$ cat config.mk
export PLATFORM = ihp-sg13g2
export DESIGN_NAME = data_mem_arbiter
export DESIGN_NICKNAME = d
export VERILOG_FILES = /design/src/rtl/data_mem_arbiter.sv
export SDC_FILE = /design/constraint.sdc
export NUM_CORES = 1
export LEC_CHECK = 0
export BUFFER_PORTS_ARGS = -buffer_cell sg13g2_buf_2
export CAP_MARGIN = 10
export CORE_MARGIN = 25
export CORE_UTILIZATION = 30
export DETAILED_ROUTE_END_ITERATION = 10
export PLACE_DENSITY_LB_ADDON = 0.1
export SYNTH_ARGS = -nofsm -noshare
export SYNTH_HDL_FRONTEND = slang
export SYNTH_SLANG_ARGS = --single-unit
$ cat constraint.sdc
create_clock -name clk -period 1.2 [get_ports clk]
set_clock_uncertainty 0.05 [all_clocks]
set_input_delay 0.18 -clock clk [delete_from_list [all_inputs] [get_ports clk]]
set_output_delay 0.18 -clock clk [all_outputs]
set_load 0.01 [all_outputs]
$ cat src/rtl/data_mem_arbiter.sv
// Round-robin arbiter that shares one data memory between the CPU memory stage
// and a DMA/debug loader, holding strobes for MEM_LATENCY cycles per access.
module data_mem_arbiter #(
  parameter int WORD        = 64,
  parameter int MEM_LATENCY = 2
) (
  input  logic            clk,
  input  logic            reset,
  input  logic            cpu_req,
  input  logic            cpu_we,
  input  logic [WORD-1:0] cpu_addr,
  input  logic [WORD-1:0] cpu_wdata,
  output logic            cpu_ack,
  output logic [WORD-1:0] cpu_rdata,
  input  logic            dma_req,
  input  logic            dma_we,
  input  logic [WORD-1:0] dma_addr,
  input  logic [WORD-1:0] dma_wdata,
  output logic            dma_ack,
  output logic [WORD-1:0] dma_rdata,
  output logic            mem_read,
  output logic            mem_write,
  output logic [WORD-1:0] mem_address,
  output logic [WORD-1:0] mem_write_data,
  input  logic [WORD-1:0] mem_read_data,
  output logic            busy
);
  localparam int CW = 4;

  typedef enum logic [1:0] {IDLE, ACCESS, DONE} state_e;

  state_e          state_q, state_d;
  logic [CW-1:0]   cnt_q;
  logic            owner_q;   // 1 = DMA owns the current access
  logic            last_q;    // 1 = DMA was granted last
  logic            we_q;
  logic [WORD-1:0] addr_q, wdata_q, cpu_rdata_q, dma_rdata_q;
  logic            any_req, grant_dma;

  assign any_req   = cpu_req | dma_req;
  // On a tie the requester that was not granted last wins.
  assign grant_dma = dma_req & (~cpu_req | ~last_q);

  always_ff @(posedge clk) begin
    if (reset) state_q <= IDLE;
    else       state_q <= state_d;
  end

  always_comb begin
    state_d = state_q;
    case (state_q)
      IDLE:    if (any_req) state_d = ACCESS;
      ACCESS:  if (cnt_q == '0) state_d = DONE;
      DONE:    state_d = IDLE;
      default: state_d = IDLE;
    endcase
  end

  always_comb begin
    mem_read  = (state_q == ACCESS) & ~we_q;
    mem_write = (state_q == ACCESS) &  we_q;
    cpu_ack   = (state_q == DONE)   & ~owner_q;
    dma_ack   = (state_q == DONE)   &  owner_q;
    busy      = (state_q != IDLE);
  end

  always_ff @(posedge clk) begin
    if (reset) begin
      cnt_q       <= '0;
      owner_q     <= 1'b0;
      last_q      <= 1'b1;
      we_q        <= 1'b0;
      addr_q      <= '0;
      wdata_q     <= '0;
      cpu_rdata_q <= '0;
      dma_rdata_q <= '0;
    end else begin
      if (state_q == IDLE && any_req) begin
        owner_q <= grant_dma;
        last_q  <= grant_dma;
        we_q    <= grant_dma ? dma_we    : cpu_we;
        addr_q  <= grant_dma ? dma_addr  : cpu_addr;
        wdata_q <= grant_dma ? dma_wdata : cpu_wdata;
        cnt_q   <= CW'(MEM_LATENCY - 1);
      end
      if (state_q == ACCESS) begin
        if (cnt_q != '0) cnt_q <= cnt_q - 1'b1;
        else if (!we_q) begin
          if (owner_q) dma_rdata_q <= mem_read_data;
          else         cpu_rdata_q <= mem_read_data;
        end
      end
    end
  end

  assign mem_address    = addr_q;
  assign mem_write_data = wdata_q;
  assign cpu_rdata      = cpu_rdata_q;
  assign dma_rdata      = dma_rdata_q;

endmodule

==> results.ini, run 1 <==
[setup_path]
critPathKind = register to register
critPathSlowestCell = dfrbpq_2
reg2reg_depth = 8
crit_end = mem_write_data[42]
cp_data_arrival_time_ps = 1230
setup.worst_path.end_class = register
path_cells = nor2_2 -> inv_2 -> buf_8 -> buf_4 -> buf_4 -> buf_4 -> a221oi_1 -> a221oi_1
crit_buf_inv = 5
reg2reg_slack_ps = 40
crit_start = state_q[0]
worstPathMaxFanout = 7
timing.rr.start = state_q[0]
cp_top_family = buffers and inverters
cp.depth = 8
reg2reg_to = mem_write_data[42]
critPathMostFrequentCell = buf_4
startpoint_type = register
critPathRequiredTime_ps = 1270
slowest_delay_ps = 200

[timing]
rsz0062_at_grt = true
fmax_ghz = 0.864
slew_violations = 0
setup_tns_ps = 0
hold_viol = 0
worst_slack_ps = 42.9
period_share = 0.964
setup_viol = 0
relSlewSlack = 0.917
hold-worst-slack_ps = 50.9
period_needed_ps = 1160
drv_fanout = 0
tightest_slew_ps = 208

[placed_design]
gp_congestion = 0.622
dp_hpwl_mm = 72.3
portBuffers = 586
pre_cts_slack_ps = -229

[clock_tree]
cts_buffers = 43
h-tree-depth = 3
clockBufferDepth = 3
clkLatencyLatePin_ps = 270
numClockSinks = 265
tritoncts = done
clockRootBuffer = buf_16
clkSlewWorstSetupHoldPaths_ps = 20

[layout]
multi_input_area_mm2 = 0.0106
num-fill-cells = 5397
diodes = 0
regArea_mm2 = 0.0130
fin_util = 0.445
finalNetCount = 2907
drive_gt1_frac = 0.316
syn2layout_area_growth_pct = 46.6

[yosys]
yosysMostFrequentCell = dfrbpq_1
yosysWarnings = 1
syn_inst = 1451
yosysTopAreaCellShare = 0.488
ys.flop_type = dfrbpq_1
synth_area_leaders = dfrbpq_1 49%, a221oi_1 14%, mux2_1 8.5%
ys_seq_area_frac = 0.488
yosysTopAreaCell = dfrbpq_1
ys_ff_latch = 265
yosysUniqueCellTypes = 33
synth_common_cells = 265 x dfrbpq_1, 260 x a221oi_1, 193 x nor2b_1, 133 x o21ai_1
synth.cell_area_mm2 = 0.0266
syn_area_per_cell_um2 = 18.3

[floorplan]
io_pins = 587
core-area_mm2 = 0.0876
start_util = 0.304
n_tap_cell = 0
num_rows = 78
die_h_um = 348
die_area_mm2 = 0.121
die_w_um = 348

[power_and_ir_drop]
p_per_area_mw_per_mm2 = 677
leakage_nw = 3300
p_total_mw = 26.4
vdd_ir_drop_max_uv = 13700

[drt]
vias = 14269
drt_iter0_markers = 810
drt_pass1_iterations = 5
antenna_left = 0
drc = 0
routed_via_density = 5.52
wl_per_cell_um = 33.6
wl_mm = 87.0

[global_route]
antenna_found_initial = 0
grt_overflow_total = 0
grt_util_all_layers = 0.0911
grt_pass1_vias = 15667
grt_max_degree = 9
grt_pass1_wl_mm = 124

[min_path]
hp-class = input port to register

[flow_run]
maxCapViolCount = 0

[status]
status = complete, no violations

[placed cells by master (no fill, tap or decap), types with 77 or more instances in the layout]
cell / Yosys / final
inv_1: 132 / 133
o21ai_1: 133 / 133
buf_1: 78 / 164
buf_2: 46 / 647
nor2b_1: 193 / 193
mux2_1: 124 / 124
tiehi: 1 / 265
a221oi_1: 260 / 260
dlygate4sd3_1: 0 / 77
dfrbpq_1: 265 / 263
and2_1: 132 / 131
[what timing repair did]
action | CTS | global route
setup buffers | 11 | 5
pin swaps | 7 | 27
endpoints found under the setup margin | 32 | 181
endpoints found under the hold margin | 77 | 0
hold buffers | 77 | 0
gates resized for setup | 22 | 24
[registers in the layout (all words and copies together), names as in the netlist]
name / cells
cnt_q: 4
cpu_rdata: 64
dma_rdata: 64
last_q: 1
mem_address: 64
mem_write_data: 64
owner_q: 1
state_q: 2
we_q: 1
[layout make-up]
| class | instances | area share |
|---|---|---|
| Tie cell | 265 | 0.0493 |
| Multi-Input combinational cell | 878 | 0.271 |
| Clock inverter | 1 | 0.000139 |
| Inverter | 135 | 0.0191 |
| Timing Repair Buffer | 993 | 0.269 |
| Sequential cell | 265 | 0.333 |
| Clock buffer | 50 | 0.0581 |
[through the flow]
step,area (um2),std cells
after floorplan,28500,1715
after global placement,35100,2445
after detailed placement,35100,2446
after CTS,38800,2585
after global routing,39000,2587
final,39000,2587
[logic make-up after synthesis]
family,after synthesis,share of synthesized area
AND/OR/NAND/NOR,350,0.120
multiplexers,128,0.0875
AO/OA/AOI/OAI,400,0.190
flip-flops,265,0.488
buffers and inverters,307,0.115
other,1,0.000273
[power by group]
part	internal, mW	switching (mW)	total [mW]
Clock	6.06	2.99	9.05
Sequential	12.9	0.278	13.2
Combinational	2.14	2.06	4.20
Total	21.1	5.33	26.4
[worst min-delay path, cell delays in order]
cell      delay, ps
buf_2            60
o21ai_1          30
a221oi_1         60
[worst min-delay path by stage]
stage / depth (start not counted) / slack [ps] / end / start
after floorplan: 1 / 240 / cnt_q[3] / cnt_q[3]
after global placement: 2 / 240 / mem_write_data[34] / mem_write_data[34]
after detailed placement: 2 / 240 / mem_address[44] / mem_address[44]
after CTS: 3 / 0.4 / mem_address[11] / cpu_addr[11]
after global routing: 3 / 5 / mem_address[0] / cpu_addr[0]
final: 3 / 50 / mem_write_data[56] / cpu_wdata[56]
[per-layer routing]
layer	GRT usage	routed length, um	vias to the layer above
Metal3	0.162	42600	233
Metal2	0.206	42900	6589
Metal5	0	0	-
Metal4	0.000104	1600	0
Metal1	-	-	7447
No activity file was read; power rests on OpenSTA's default activity.
==> run 2: changes to the inputs <==
- CORE_ASPECT_RATIO: default -> 1.2
- CTS_CLUSTER_SIZE: default -> 7
==> results.ini, run 2 (same netlist as run 1, synthesis figures left out) <==
[drt]
drt_pass1_iterations = 4
antenna_left = 0
wl_mm = 90.3
drc = 0
vias = 14150
routed_via_density = 5.51
drt_iter0_markers = 723
wl_per_cell_um = 35.2

[global_route]
grt_util_all_layers = 0.0938
grt_overflow_total = 0
grt_pass1_vias = 15530
antenna_found_initial = 0
grt_max_degree = 9
grt_pass1_wl_mm = 126

[setup_path]
critPathMostFrequentCell = buf_2
worstPathMaxFanout = 5
cp_data_arrival_time_ps = 1290
startpoint_type = register
timing.rr.start = state_q[1]
critPathRequiredTime_ps = 1300
cp.depth = 7
critPathSlowestCell = dfrbpq_2
setup.worst_path.end_class = register
crit_buf_inv = 4
path_cells = buf_2 -> nor2b_2 -> buf_2 -> and3_2 -> buf_4 -> buf_8 -> mux2_1
critPathKind = register to register
crit_start = state_q[1]
slowest_delay_ps = 190
cp_top_family = buffers and inverters
reg2reg_depth = 7

[layout]
final_common_cell = buf_2
num-fill-cells = 5331
diodes = 0
drive_gt1_frac = 0.331
final_cell_mix = 640 x buf_2, 265 x tiehi, 263 x dfrbpq_1, 260 x a221oi_1, 193 x nor2b_1
fin_area_mm2 = 0.0394
syn2layout_area_growth_pct = 47.9
finalNetCount = 2894

[timing]
rsz0062_at_grt = true
setup_viol = 0
relSlewSlack = 0.913
fmax_ghz = 0.841
setup_tns_ps = 0
period_needed_ps = 1190
slew_violations = 0
drv_fanout = 0
tightest_slew_ps = 219
hold_viol = 0
period_share = 0.991

[floorplan]
die_h_um = 376
die_area_mm2 = 0.121
n_tap_cell = 0
die_w_um = 322
start_util = 0.306
io_pins = 587
core-area_mm2 = 0.0871
num_rows = 85

[clock_tree]
tritoncts = done
clockBufferDepth = 3
clkSlewWorstSetupHoldPaths_ps = 30
h-tree-depth = 3
clkLatencyLatePin_ps = 280
clockRootBuffer = buf_16
cts_buffers = 47
numClockSinks = 265

[placed_design]
gp_congestion = 0.651
dp_hpwl_mm = 75.9
portBuffers = 586
dpl_cell_area_mm2 = 0.0357

[status]
status = complete, no violations

[flow_run]
maxCapViolCount = 0

[min_path]
hp-class = input port to register
hold_depth = 3
hp-start = cpu_addr[5]

[power_and_ir_drop]
p_per_area_mw_per_mm2 = 674
leakage_nw = 3260
vdd_ir_drop_max_uv = 10800
p_total_mw = 26.5

## run 2: through the flow
step                      setup slack (ps)  hold WS (ps)  cells  utilization
after floorplan                        191           239   1715            -
after global placement                -139           241   2454        0.410
after detailed placement             -53.1           243   2454        0.410
after CTS                            -47.8         0.173   2563        0.448
after global routing                 -47.9          4.07   2569        0.452
final                                 11.3          49.6   2569        0.452
## run 2: final cells by class
cell class	instances	area (um2)	area share
sequential	265	13000	0.330
timing repair buffer	976	10900	0.276
multi-input combinational	878	10600	0.269
clock buffer	49	2220	0.0565
tie	265	1920	0.0489
inverter	135	748	0.0190
clock inverter	1	5.44	0.000138
## run 2: worst min-delay path, stage by stage
cell	delay (ps)
buf_2	60
o21ai_1	40
a221oi_1	60
## run 2: final timing paths
kind                        end  slack, ps
max               cpu_rdata[40]         10
min              mem_address[5]         50
min reg2reg  mem_write_data[46]        250
max reg2reg       cpu_rdata[40]         10
## run 2: where the power goes
group          total [mW]  internal (mW)  switching [mW]
Sequential           13.2           12.9           0.266
Clock                8.99           5.94            3.05
Combinational        4.38           2.24            2.14
Total                26.5           21.1            5.45
## run 2: repair_timing
item	CTS	global route
cloned	0	0
setup buffers	11	10
setup endpoints to repair	5	188
endpoints found under the hold margin	48	0
hold buffers	48	0
pin swaps	5	9
gates resized for setup	23	39
## run 2: per-layer routing
layer   track usage  vias to the layer above  part of all wire  wire [um]
Metal1            -                     7430                 -          -
Metal2        0.184                     6486              0.43      38500
Metal3        0.188                      216              0.56      50300
Metal4     0.000173                       18             0.011        978
Metal5      0.00204                        -            0.0061        553
==> run 3: changes to the inputs <==
- TNS_END_PERCENT: default -> 50
- clock period: 1.2 -> 1.28 ns (I/O delays scaled with it)
==> results.ini, run 3 (same netlist as run 1, synthesis figures left out) <==
[status]
status = complete, no violations

[power_and_ir_drop]
p_sw_frac = 0.204
power.switching_mw = 5.02
clkPwrFrac = 0.341
combPwrFrac = 0.156
intPower_mw = 19.5
p_per_area_mw_per_mm2 = 650
vdd_ir_drop_max_uv = 21100
leakage_nw = 3330
seqPwrFrac = 0.502

[clock_tree]
clkLatencyLatePin_ps = 270
cts_buffers = 47
h-tree-depth = 3
tritoncts = done
numClockSinks = 265
clkSlewWorstSetupHoldPaths_ps = 30
clockBufferDepth = 3
clockRootBuffer = buf_16

[placed_design]
dp_cells = 2451
dpl_cell_area_mm2 = 0.0351
gp_congestion = 0.649
portBuffers = 586
dp_hpwl_mm = 76.4

[layout]
syn2layout_area_growth_pct = 41.9
fin_area_mm2 = 0.0378
drive_gt1_frac = 0.326
diodes = 0
finalNetCount = 2841
final_common_cell = buf_2
final_cell_mix = 657 x buf_2, 265 x tiehi, 263 x dfrbpq_1, 260 x a221oi_1, 193 x nor2b_1
final_cells = 2516

[min_path]
hp-class = input port to register
hp-start = cpu_wdata[8]
whs_endpoint = mem_write_data[8]
hold_depth = 3

[drt]
drt_iter0_markers = 804
wl_mm = 90.0
drc = 0
routed_via_density = 5.54
vias = 13928
drt_pass1_iterations = 5
antenna_left = 0
wl_per_cell_um = 35.8

[global_route]
antenna_found_initial = 0
grt_pass1_wl_mm = 126
grt_overflow_total = 0
grt_util_all_layers = 0.0939
grt_pass1_vias = 15449
grt_max_degree = 9

[floorplan]
core-area_mm2 = 0.0871
start_util = 0.306
io_pins = 587
num_rows = 85
n_tap_cell = 0
die_area_mm2 = 0.121
die_h_um = 376
die_w_um = 322

[timing]
relSlewSlack = 0.916
setup_tns_ps = 0
tightest_slew_ps = 210
period_share = 0.961
drv_fanout = 0
slew_violations = 0
rsz0062_at_grt = true
hold_viol = 0
fmax_ghz = 0.813
setup_viol = 0
period_needed_ps = 1230

[setup_path]
slowest_delay_ps = 190
reg2reg_slack_ps = 50
setup.worst_path.end_class = register
critPathSlowestCell = dfrbpq_2
startpoint_type = register
cp_top_family = buffers and inverters
reg2reg_to = dma_rdata[62]
timing.rr.start = state_q[0]
crit_buf_inv = 4
critPathRequiredTime_ps = 1380
worstPathMaxFanout = 6
path_cells = nor2b_2 -> buf_2 -> nand4_1 -> buf_4 -> buf_4 -> buf_2 -> mux2_1
reg2reg_depth = 7
critPathKind = register to register
cp_data_arrival_time_ps = 1330

[flow_run]
maxCapViolCount = 0

## run 3: cell count changes in the layout (fill, tap and decap cells not counted), sizes merged
cell | before | now
buf | 977 | 967
dlygate4sd3 | 48 | 5
## run 3: power groups by stage
stage               Combinational [mW]  Clock, mW  Sequential, mW
floorplan                         1.92          0            12.5
global placement                  3.68          0            12.4
detailed placement                3.70          0            12.4
CTS                               3.76       8.51            12.3
global route                      4.18       8.86            12.4
finish                            3.84       8.39            12.3
## run 3: how the worst max path moves through the flow
stage	start	end	slack (ps)	cells past startpoint
after floorplan	dma_req	mem_address[0]	260	8
after global placement	dma_req	mem_address[20]	-10	7
after detailed placement	cpu_req	mem_write_data[55]	-100	8
after CTS	state_q[1]	busy	-0.3	7
after global routing	state_q[0]	cpu_rdata[22]	-7	7
final	state_q[0]	dma_rdata[62]	50	7
## run 3: through the flow
step / util / power, mW / hold WS, ps / worst slack (ps)
after floorplan: - / 14.4 / 239 / 259
after global placement: 0.402 / 16.1 / 238 / -14.2
after detailed placement: 0.403 / 16.1 / 240 / -98.4
after CTS: 0.430 / 24.6 / 0.425 / -0.266
after global routing: 0.434 / 25.4 / 1.09 / -6.79
final: 0.434 / 24.6 / 51.0 / 50.2
## run 3: what timing repair did
action                                  CTS  global route
hold endpoints to repair                  5             0
endpoints found under the setup margin    3           184
pin swaps                                 1            15
hold buffers                              5             0
setup buffers                             6             5
resized for setup                         8            46
## run 3: worst reg2reg max path, stage delays in order, from the launching register on
cell	delay (ps)
dfrbpq_2	190
nor2b_2	150
buf_2	110
nand4_1	100
buf_4	140
buf_4	110
buf_2	110
mux2_1	140
## run 3: area by class of cell
class | count | area (um2)
fill | 5409 | 49300
sequential | 265 | 13000
multi-input combinational | 878 | 10600
timing repair buffer | 923 | 9320
clock buffer | 49 | 2220
tie | 265 | 1920
inverter | 135 | 744
clock inverter | 1 | 5.44
## run 3: metal layers
metal,vias to the layer above,wire [um],global-route usage
Metal3,181,50800,0.189
Metal2,6436,38100,0.183
Metal5,-,280,0.000766
Metal4,12,930,0.000139
Metal1,7299,-,-
